File: src/rtl/fetch_queue.sv
// ---------------------------------------------------------------------------
// FetchQueue (module fetch_queue)
//
// Decode-side receiver for the fetch stage's {pc, pcplus4, instr} stream.
// It replaces a plain IF/ID register with a small circular FIFO of DEPTH
// entries. The oldest entry is presented show-ahead to decode. When the queue
// is full, stall is raised back to fetch. A branch redirect (flush) throws
// away every buffered wrong-path entry.
//
// Parameters:
//   DEPTH      number of entries (power of two, >= 2)
//   XLEN       width of pc, pcplus4 and instr
//
// Ports:
//   clk        rising-edge clock
//   rst        synchronous active-high reset
//   flush      redirect from execute; empties the queue
//   in_valid   fetch presents a real instruction this cycle
//   in_pc      fetch pc
//   in_pcplus4 fetch pc+4
//   in_instr   fetched instruction word
//   stall      queue full, fetch must hold its pc
//   d_valid    head entry valid for decode
//   d_ready    decode accepts the head entry this cycle
//   d_pc       head pc (0 when d_valid=0)
//   d_pcplus4  head pc+4 (0 when d_valid=0)
//   d_instr    head instruction (NOP 32'h00000013 when d_valid=0)
//   count      current occupancy, 0..DEPTH
//
// Optional feature:
//   FETCH_QUEUE_BYPASS_EN  when defined, an empty queue forwards the fetch
//                          inputs straight to decode in the same cycle.
// ---------------------------------------------------------------------------
module fetch_queue #(
  parameter int DEPTH = 4,
  parameter int XLEN  = 32
) (
  input  logic                     clk,
  input  logic                     rst,
  input  logic                     flush,
  input  logic                     in_valid,
  input  logic [XLEN-1:0]          in_pc,
  input  logic [XLEN-1:0]          in_pcplus4,
  input  logic [XLEN-1:0]          in_instr,
  output logic                     stall,
  output logic                     d_valid,
  input  logic                     d_ready,
  output logic [XLEN-1:0]          d_pc,
  output logic [XLEN-1:0]          d_pcplus4,
  output logic [XLEN-1:0]          d_instr,
  output logic [$clog2(DEPTH):0]   count
);

  localparam int AW = $clog2(DEPTH);
  localparam int CW = AW + 1;
  localparam logic [XLEN-1:0] NOP = XLEN'(32'h00000013);

  logic [AW-1:0]   wr_ptr;
  logic [AW-1:0]   rd_ptr;
  logic [CW-1:0]   occ;

  logic [XLEN-1:0] mem_pc      [DEPTH];
  logic [XLEN-1:0] mem_pcplus4 [DEPTH];
  logic [XLEN-1:0] mem_instr   [DEPTH];

  logic            enq;
  logic            deq;
  logic            head_valid;
  logic [XLEN-1:0] head_pc;
  logic [XLEN-1:0] head_pcplus4;
  logic [XLEN-1:0] head_instr;

  // Full is decoded from the registered occupancy only, so stall never
  // depends combinationally on d_ready or in_valid.
  assign stall = (occ == CW'(DEPTH));
  assign count = occ;

`ifdef FETCH_QUEUE_BYPASS_EN
  // An empty queue hands the incoming entry straight to decode; if decode
  // takes it this cycle it never needs to be written.
  logic byp_take;
  assign byp_take = (occ == '0) & ~flush & in_valid & d_ready;
  assign enq      = in_valid & ~stall & ~flush & ~byp_take;
`else
  assign enq      = in_valid & ~stall & ~flush;
`endif
  assign deq      = (occ != '0) & d_ready & ~flush;

  // Head selection: normally the storage entry at rd_ptr; with bypass the
  // fetch inputs when the queue is empty. Payload is zeroed (instr forced to
  // NOP) whenever nothing valid is being presented.
  always_comb begin
    head_valid   = (occ != '0);
    head_pc      = mem_pc[rd_ptr];
    head_pcplus4 = mem_pcplus4[rd_ptr];
    head_instr   = mem_instr[rd_ptr];
`ifdef FETCH_QUEUE_BYPASS_EN
    if (flush) begin
      head_valid = 1'b0;
    end else if (occ == '0) begin
      head_valid   = in_valid;
      head_pc      = in_pc;
      head_pcplus4 = in_pcplus4;
      head_instr   = in_instr;
    end
`endif
    d_valid   = head_valid;
    d_pc      = head_valid ? head_pc      : '0;
    d_pcplus4 = head_valid ? head_pcplus4 : '0;
    d_instr   = head_valid ? head_instr   : NOP;
  end

  // Pointer and occupancy state. Reset beats flush, flush beats traffic.
  // Pointers wrap naturally because DEPTH is a power of two.
  always_ff @(posedge clk) begin
    if (rst) begin
      wr_ptr <= '0;
      rd_ptr <= '0;
      occ    <= '0;
    end else if (flush) begin
      wr_ptr <= '0;
      rd_ptr <= '0;
      occ    <= '0;
    end else begin
      if (enq) wr_ptr <= wr_ptr + AW'(1);
      if (deq) rd_ptr <= rd_ptr + AW'(1);
      occ <= occ + CW'(enq) - CW'(deq);
    end
  end

  // Storage carries no reset; entries are only visible once counted.
  always_ff @(posedge clk) begin
    if (enq) begin
      mem_pc[wr_ptr]      <= in_pc;
      mem_pcplus4[wr_ptr] <= in_pcplus4;
      mem_instr[wr_ptr]   <= in_instr;
    end
  end

endmodule

File: config.mk
export PLATFORM = ihp-sg13g2
export DESIGN_NAME = fetch_queue
export DESIGN_NICKNAME = d
export VERILOG_FILES = /design/src/rtl/fetch_queue.sv
export SDC_FILE = /design/constraint.sdc
export NUM_CORES = 1
export LEC_CHECK = 0
export BUFFER_PORTS_ARGS = -buffer_cell sg13g2_buf_2
export CAP_MARGIN = 5
export CORE_MARGIN = 17
export CORE_UTILIZATION = 53
export CTS_CLUSTER_DIAMETER = 80
export DETAILED_ROUTE_END_ITERATION = 16
export PLACE_DENSITY = 0.85
export RECOVER_POWER = 100
export SLEW_MARGIN = 20
export SYNTH_ARGS = -nofsm -noshare
export SYNTH_HDL_FRONTEND = slang
export SYNTH_SLANG_ARGS = --single-unit
File: constraint.sdc
create_clock -name clk -period 1.2 [get_ports clk]
set_clock_uncertainty 0.15 [all_clocks]
set_input_delay 0.24 -clock clk [delete_from_list [all_inputs] [get_ports clk]]
set_output_delay 0.24 -clock clk [all_outputs]
set_load 0.03 [all_outputs]
==> impl_metrics.csv, run 1 <==
group,metric,value,unit
logic_synthesis,ys.warnings.count,1,
setup_path,required,0.81,ns
logic_synthesis,syn_area,0.0330,sq mm
pwr,p_total,35.6,mW
status,violations,"negative setup slack",
setup_path,cp_num_buf_inv,4,
floorplanning,die_x,284,um
floorplanning,ioPinCount,202,
setup_path,critPathTopFamily,"buffers and inverters",
final_layout,layoutNonFillerInstCount,1963,
clock_tree,clockBufferDepth,3,
drt,drt_first_pass_iters,4,
sta,fmax,603,MHz
floorplanning,dieHeight,284,um
final_layout,area_growth,43.6,%
drt,vias_per_cell,5.87,
logic_synthesis,synth-seq-cells,393,
setup_path,crit_chain,"buf_8 -> buf_8 -> buf_16 -> mux4_1 -> and2_2 -> buf_4",
final_layout,n_antenna_cell,0,
global_route,grt_max_degree,9,
global_route,gr-total-overflow,0,
floorplanning,die_area,0.0804,sq mm
job,maxCapViolations,0,
setup_path,end_kind,"output port",
setup_path,cp_max_fo,6,
drt,num_vias,11523,
drt,drt_iter0_markers,594,
sta,worst_slack,-0.460,ns
setup_path,crit_path_frequent_cell,"buf_8",
drt,metal4_length,1320,um
clock_tree,clk_root_buffer_cell,"buf_8",
logic_synthesis,ys_types,30,
logic_synthesis,synth_largest_area_cell,"dfrbpq_1",
clock_tree,ctsHtreeMaxLevel,3,
place,place_congestion,0.513,
place,hpwlAfterDp,43300,um
sta,fanout_violations,0,
setup_path,critical_path_class,"flip-flop to output port",
sta,rsz0062_at_grt,"yes",
drt,ant_nets,0,
worst_hold_path,hold_path.class,"input pin to flip-flop",
drt,totalWireLength,69100,um
sta,finalHoldViolCount,0,
setup_path,slowest_delay,0.23,ns
clock_tree,clock_latency,0.33,ns
clock_tree,clk_pin_slew,0.03,ns
clock_tree,cts_buffers,59,
sta,slew_viol_final,0,
sta,post-route-period-util,138,%
drt,metal3_length,26800,um
floorplanning,initial_core_util,53.9,%
clock_tree,cts_tree,"built",
floorplanning,n_tap_cell,0,
drt,wirelength_metal2,41000,um
floorplanning,rows,65,
logic_synthesis,yosysSeqAreaShare,58.3,%
logic_synthesis,netlist.area_leader.share,58.3,%
global_route,track_usage,10.6,%
floorplanning,core-area,0.0612,sq mm
sta,slew_headroom,92.9,%
setup_path,slowest_stage,"mux4_1",
global_route,grt_pass1_vias,12500,
logic_synthesis,syn_area_per_cell,30.0,sq um
final_layout,fin_nets,2058,
pwr,power_density,750,mW/mm^2
pwr,ir_drop,35.4,mV
logic_synthesis,syn_inst,1099,
place,dp_cells,1766,
sta,final.min_clock_period,1.66,ns
clock_tree,cts_sinks,393,
drt,drcViolationCount,0,
pwr,power_leakage,1460,nW
final_layout,layout-drive-gt1-share,26.8,%
drt,routedWlPerCell,35.2,um
sta,final-setup-viol-count,484,
logic_synthesis,synth.area.top_cells,"dfrbpq_1, mux2_1, mux4_1",
status,status,"complete, but fails checks",
sta,tightest_slew,0.179,ns
place,port_buffers,201,
logic_synthesis,synth-main-ff-cell,"dfrbpq_1",
logic_synthesis,synth_most_common_cell,"dfrbpq_1",
setup_path,critical_path_arrival,1.27,ns
setup_path,cp-start-kind,"flip-flop",
logic_synthesis,synth_common_cells,"dfrbpq_1, mux2_1, mux4_1",
global_route,antenna_found_initial,0,
global_route,grt_pass1_wl,99000,um
[sequential cells by signal, indices dropped and copies added (netlist names), named ones only]
| register | count |
|---|---|
| mem_pcplus4 | 128 |
| mem_pc | 128 |
| wr_ptr | 2 |
| rd_ptr | 2 |
| mem_instr | 128 |
| count | 3 |
[layout make-up]
class / instances / area [sq um]
clock buffer: 66 / 2780
fill: 1874 / 13800
sequential: 393 / 19300
timing repair buffer: 487 / 10300
multi-input combinational: 621 / 12100
inverter: 2 / 12.7
tie: 393 / 2850
clock inverter: 1 / 10.9
[final timing paths]
| kind | from | depth (start not counted) | slack [ns] | to |
|---|---|---|---|---|
| worst max register to register | count[1] | 8 | -0.30 | mem_pc[2][6] |
| worst max-delay path | flip-flop | 6 | -0.46 | d_pcplus4[5] |
| worst min register to register | mem_instr[1][19] | 1 | 0.17 | mem_instr[1][19] |
| worst min-delay path | d_ready | 4 | 0.05 | count[0] |
[power breakdown]
| group | internal (mW) | switching, mW |
|---|---|---|
| Sequential | 20.1 | 0.725 |
| Clock | 7.35 | 3.92 |
| Combinational | 2.21 | 1.24 |
[kinds of logic (layout without fill, tap and decap cells)]
family	after synthesis	in the layout	synth area share, %
flip-flops	393	393	58.3
other	1	393	0.0220
multiplexers	481	481	32.3
AO/OA/AOI/OAI	9	9	0.269
AND/OR/NAND/NOR	127	127	3.56
XOR/XNOR	4	4	0.176
buffers and inverters	84	556	5.38
[worst reg2reg max path: cells and delay by family, from the launching register on]
family	cells	stage delay, ns
simple gates	2	0.32
mux	1	0.19
buf+inv	4	0.43
compound gates	1	0.11
flops	1	0.19
[routing by layer]
metal / vias up / global-route usage (%) / share of wire [%]
Metal1: 5812 / - / -
Metal2: 5515 / 28.1 / 59
Metal3: 196 / 15.3 / 39
Metal4: 0 / 0.213 / 1.9
Metal5: - / 0 / 0
[cells in the final DEF, fill, tap and decap left out, drive strengths merged]
master	n
mux4	96
buf	457
dfrbpq	393
o21ai	1
dlygate4sd3	96
inv	3
nand3	2
nor3	1
and3	2
and4	1
and2	94
nand3b	5
tiehi	393
or2	4
nand2b	1
a22oi	1
or3	1
nor2	10
mux2	385
xor2	2
nor2b	2
a21oi	7
xnor2	2
nand2	3
nor4	1
[metrics by stage]
step	utilization, %	setup WS, ns	hold WS, ns	TNS (ns)	cell area (sq um)
6_report	77.4	-0.460	0.0481	-132.07	47400
5_1_grt	77.4	-0.566	0.0318	-170.60	47400
4_1_cts	75.1	-0.483	0.0151	-68.33	46000
3_5_place_dp	63.4	-0.209	0.159	-66.27	38800
3_3_place_gp	63.4	-0.196	0.158	-64.18	38800
2_1_floorplan	-	-0.0776	0.148	-12.48	36500
[repair_timing]
| item | 4_1_cts | 5_1_grt |
|---|---|---|
| pin swaps | 39 | 14 |
| setup endpoints to repair | 454 | 485 |
| gates resized for setup | 259 | 112 |
| hold buffers | 96 | 0 |
| setup buffers | 21 | 15 |
| endpoints found under the hold margin | 384 | 0 |
Note: power is estimated with default switching activity, not from simulation.
==> inputs of run 2 (changes only) <==
Settings changed: SETUP_SLACK_MARGIN set to 0.02, SKIP_LAST_GASP set to 1.
==> impl_metrics.csv, run 2 (synthesis gave the netlist of run 1 again) <==
group,metric,value,unit
pwr,power_leakage,1490,nW
worst_hold_path,min_to,"count[1]",
global_route,grt_pass1_wl,101000,um
global_route,grt_pass1_vias,12668,
setup_path,r2r_cells,9,
setup_path,required,0.81,ns
final_layout,fin_nets,2052,
setup_path,critPathTopFamily,"buffers and inverters",
clock_tree,clk_pin_slew,0.03,ns
place,dp_slack,-0.210,ns
final_layout,n_antenna_cell,0,
worst_hold_path,min_path_cells,4,
drt,routedWlPerCell,34.9,um
floorplanning,die_area,0.0804,sq mm
place,dpl_cell_area,0.0393,sq mm
floorplanning,dieHeight,284,um
worst_hold_path,hold_start,"d_ready",
final_layout,multi_input_area,0.0121,sq mm
floorplanning,die_x,284,um
sta,tightest_slew,0.211,ns
sta,final.setup.tns,-134.95,ns
final_layout,top_regs,"mem_instr (128), mem_pc (128), mem_pcplus4 (128)",
sta,fanout_violations,0,
sta,finalHoldViolCount,0,
floorplanning,ioPinCount,202,
final_layout,area_growth,40.5,%
drt,drt_iter0_markers,697,
setup_path,slowest_stage,"mux4_1",
drt,num_vias,11499,
worst_hold_path,hold_path.class,"input pin to flip-flop",
setup_path,rrSetupSlack,-0.35,ns
place,place_congestion,0.526,
global_route,track_usage,10.8,%
job,maxCapViolations,0,
floorplanning,core-area,0.0612,sq mm
global_route,gr-total-overflow,0,
clock_tree,clk_root_buffer_cell,"buf_8",
setup_path,cp_max_fo,7,
final_layout,fin_area,0.0464,sq mm
setup_path,cp_num_buf_inv,3,
setup_path,critical_path_class,"flip-flop to output port",
status,status,"complete, but fails checks",
final_layout,seq_area,0.0193,sq mm
setup_path,critical_path_arrival,1.27,ns
final_layout,layoutNonFillerInstCount,1958,
clock_tree,clock_latency,0.33,ns
sta,worst_slack,-0.464,ns
sta,slew_viol_final,0,
place,dp_cells,1777,
status,violations,"negative setup slack",
setup_path,crit_chain,"buf_8 -> buf_4 -> mux4_1 -> and2_2 -> buf_8",
sta,post-route-period-util,139,%
clock_tree,cts_tree,"built",
floorplanning,initial_core_util,53.9,%
setup_path,slowest_delay,0.26,ns
sta,fmax,601,MHz
setup_path,cp-start-kind,"flip-flop",
drt,vias_per_cell,5.87,
global_route,grt_max_degree,9,
setup_path,end_kind,"output port",
clock_tree,ctsHtreeMaxLevel,3,
setup_path,crit_path_frequent_cell,"buf_8",
final_layout,final_cell_mix,"tiehi, dfrbpq_1, mux2_1, buf_8, buf_2",
setup_path,worst-path-stages,5,
drt,drcViolationCount,0,
clock_tree,cts_buffers,59,
drt,totalWireLength,68400,um
clock_tree,clockBufferDepth,3,
drt,drt_first_pass_iters,4,
pwr,ir_drop,15.7,mV
floorplanning,n_tap_cell,0,
clock_tree,cts_sinks,393,
sta,slew_headroom,91.6,%
setup_path,worstReg2RegEnd,"mem_instr[0][24]",
place,port_buffers,201,
final_layout,layout-drive-gt1-share,26.6,%
sta,rsz0062_at_grt,"yes",
pwr,power_density,767,mW/mm^2
setup_path,reg2reg_from,"count[0]",
place,hpwlAfterDp,43700,um
floorplanning,rows,65,
drt,ant_nets,0,
final_layout,n_fill_cell,1975,
sta,final.min_clock_period,1.66,ns
pwr,p_total,35.5,mW
global_route,antenna_found_initial,0,
sta,final-setup-viol-count,489,
final_layout,final_common_cell,"tiehi",
run 2: cell types whose count changed in the layout (fill, tap and decap cells not counted), sizes merged:
cell         previous run  this run
dlygate4sd3            96        98
buf                   457       450
run 2: metal layers:
layer | global-route usage, % | up-vias | wire, um
Metal2 | 28.8 | 5485 | 40200
Metal3 | 15.5 | 227 | 26600
Metal5 | 0 | - | 0
Metal4 | 0.197 | 0 | 1640
Metal1 | - | 5787 | -
run 2: worst max-delay path by stage:
stage,slack (ns),end
floorplan,-0.08,mem_instr[3][0]
global placement,-0.19,d_pc[21]
detailed placement,-0.21,mem_pc[0][17]
CTS,-0.48,d_pc[0]
global route,-0.56,d_pc[5]
finish,-0.46,d_instr[28]
run 2: timing repair:
action                                 CTS  global route
pin swaps                               19             5
setup buffers                           13             5
cloned                                   0             0
resized for setup                      249            45
setup endpoints to repair              464           491
hold buffers                            98             0
endpoints found under the hold margin  385             0
run 2: through the flow:
step | hold slack, ns | utilization, %
after floorplan | 0.148 | -
after global placement | 0.158 | 64.2
after detailed placement | 0.160 | 64.2
after CTS | 0.0472 | 75.0
after global routing | 0.0744 | 75.7
final | 0.0824 | 75.7
run 2: report_power, final:
group	switching (mW)	total, mW	internal [mW]
sequential	0.732	20.8	20.1
clock	3.88	11.3	7.40
combinational	1.22	3.41	2.19
run 2: worst reg2reg max path, delay by kind of cell (launching register included):
kind | cells | stage delay [ns]
flops | 1 | 0.19
buf+inv | 5 | 0.52
compound gates | 1 | 0.18
mux | 1 | 0.15
simple gates | 2 | 0.23
run 2: final cells by class:
class	instances	share of cell area, %
clock buffer	67	6.04
clock inverter	1	0.0117
inverter	2	0.0352
multi-input combinational	621	26.2
sequential	393	41.6
tie	393	6.15
timing repair buffer	481	20.0
==> inputs of run 3 (changes only) <==
Settings changed: BUFFER_PORTS_ARGS -buffer_cell sg13g2_buf_2 to -buffer_cell sg13g2_buf_4, PLACE_DENSITY 0.85 to 0.79.
==> impl_metrics.csv, run 3 (synthesis gave the netlist of run 1 again) <==
group,metric,value,unit
status,status,"complete, but fails checks",
status,violations,"negative setup slack",
final_layout,final_common_cell,"tiehi",
floorplanning,n_tap_cell,0,
sta,slew_headroom,91.2,%
sta,final-setup-viol-count,484,
setup_path,cp_max_fo,7,
final_layout,area_growth,47.9,%
place,hpwlAfterDp,42600,um
place,dp_slack,-0.464,ns
drt,num_vias,11511,
final_layout,top_regs,"mem_instr (128), mem_pc (128), mem_pcplus4 (128)",
sta,final.min_clock_period,1.66,ns
setup_path,critical_path_class,"flip-flop to output port",
global_route,antenna_found_initial,0,
clock_tree,cts_tree,"built",
final_layout,final_cell_mix,"tiehi, dfrbpq_1, mux2_1, buf_16, buf_4",
global_route,track_usage,9.66,%
clock_tree,cts_buffers,59,
floorplanning,core-area,0.0612,sq mm
setup_path,slowest_stage,"mux4_1",
pwr,ir_drop,11.4,mV
sta,worst_slack,-0.458,ns
final_layout,layout-drive-gt1-share,27.3,%
drt,routedWlPerCell,34.2,um
sta,post-route-period-util,138,%
drt,ant_nets,0,
global_route,grt_pass1_wl,91700,um
floorplanning,die_x,284,um
floorplanning,initial_core_util,53.9,%
drt,metal4_length,1240,um
global_route,gr-total-overflow,0,
sta,rsz0062_at_grt,"yes",
floorplanning,die_area,0.0804,sq mm
drt,wirelength_metal2,38900,um
sta,tightest_slew,0.221,ns
setup_path,critical_path_arrival,1.27,ns
drt,drcViolationCount,0,
drt,drt_first_pass_iters,4,
clock_tree,clk_root_buffer_cell,"buf_8",
final_layout,n_antenna_cell,0,
final_layout,post-route-util,79.7,%
drt,totalWireLength,67600,um
floorplanning,dieHeight,284,um
final_layout,n_fill_cell,1793,
final_layout,multi_input_area,0.0121,sq mm
floorplanning,rows,65,
global_route,grt_pass1_vias,12173,
clock_tree,cts_sinks,393,
setup_path,required,0.81,ns
clock_tree,clockBufferDepth,3,
place,port_buffers,201,
pwr,power_density,730,mW/mm^2
clock_tree,clock_latency,0.34,ns
worst_hold_path,hold_path.class,"input pin to flip-flop",
setup_path,cp-start-kind,"flip-flop",
drt,vias_per_cell,5.82,
floorplanning,ioPinCount,202,
drt,drt_iter0_markers,520,
final_layout,fin_nets,2073,
sta,finalHoldViolCount,0,
clock_tree,clk_pin_slew,0.03,ns
job,maxCapViolations,0,
setup_path,end_kind,"output port",
sta,fmax,603,MHz
place,place_congestion,0.517,
global_route,grt_max_degree,9,
final_layout,seq_area,0.0193,sq mm
sta,fanout_violations,0,
setup_path,crit_path_frequent_cell,"buf_8",
sta,slew_viol_final,0,
drt,metal3_length,27400,um
clock_tree,ctsHtreeMaxLevel,3,
pwr,power_leakage,1410,nW
setup_path,crit_chain,"buf_8 -> buf_8 -> buf_16 -> mux4_1 -> and2_2 -> buf_4",
setup_path,slowest_delay,0.23,ns
## run 3: cell types whose count changed in the layout (fill, tap and decap cells not counted), sizes merged
cell,change
buf,+22
dlygate4sd3,-2
## run 3: through the flow
step	power [mW]	setup TNS, ns	area (sq um)	instances	hold WS, ns
after floorplan	22.8	-14.10	36700	1491	0.148
after detailed placement	23.7	-73.04	40100	1771	0.159
after global routing	36.5	-204.51	48800	1978	0.0543
after CTS	35.2	-92.11	45800	1945	0.0146
after global placement	23.6	-66.78	40100	1770	0.158
final	35.6	-151.55	48800	1978	0.0760
## run 3: where the power goes
part	internal [mW]	total (mW)	switching, mW
clock network	7.40	11.3	3.91
registers	20.1	20.8	0.716
logic	2.29	3.48	1.19
total	29.8	35.6	5.82
## run 3: cell type report
| type | instances | area share, % |
|---|---|---|
| Tie cell | 393 | 5.84 |
| Sequential cell | 393 | 39.5 |
| Inverter | 2 | 0.0483 |
| Multi-Input combinational cell | 621 | 24.8 |
| Clock buffer | 66 | 5.73 |
| Clock inverter | 1 | 0.0149 |
| Timing Repair Buffer | 502 | 24.1 |
## run 3: final timing paths
kind / start / endpoint / slack (ns) / cells past startpoint
setup reg to reg: count[0] / mem_pc[0][3] / -0.44 / 10
hold reg to reg: mem_pcplus4[2][12] / mem_pcplus4[2][12] / 0.16 / 1
setup / recovery: flip-flop / d_pc[7] / -0.46 / 6
hold / removal: d_ready / count[0] / 0.08 / 4
## run 3: worst max-delay path, delay by kind of cell (launching register included)
kind | cells | cell delay [ns]
buffers and inverters | 4 | 0.40
flip-flops | 1 | 0.20
multiplexers | 1 | 0.23
AND/OR/NAND/NOR | 1 | 0.10
## run 3: timing repair
action | CTS | global route
gates resized for setup | 129 | 193
hold endpoints to repair | 384 | 0
setup buffers | 13 | 39
endpoints found under the setup margin | 464 | 490
hold buffers | 96 | 0
pin swaps | 13 | 24
## run 3: metal layers
metal   share of wire [%]  global-route usage (%)  vias to the layer above
Metal3                 41                    15.2                      155
Metal2                 58                    24.4                     5516
Metal1                  -                       -                     5837
Metal5              0.010                       0                        -
Metal4                1.8                  0.0586                        3
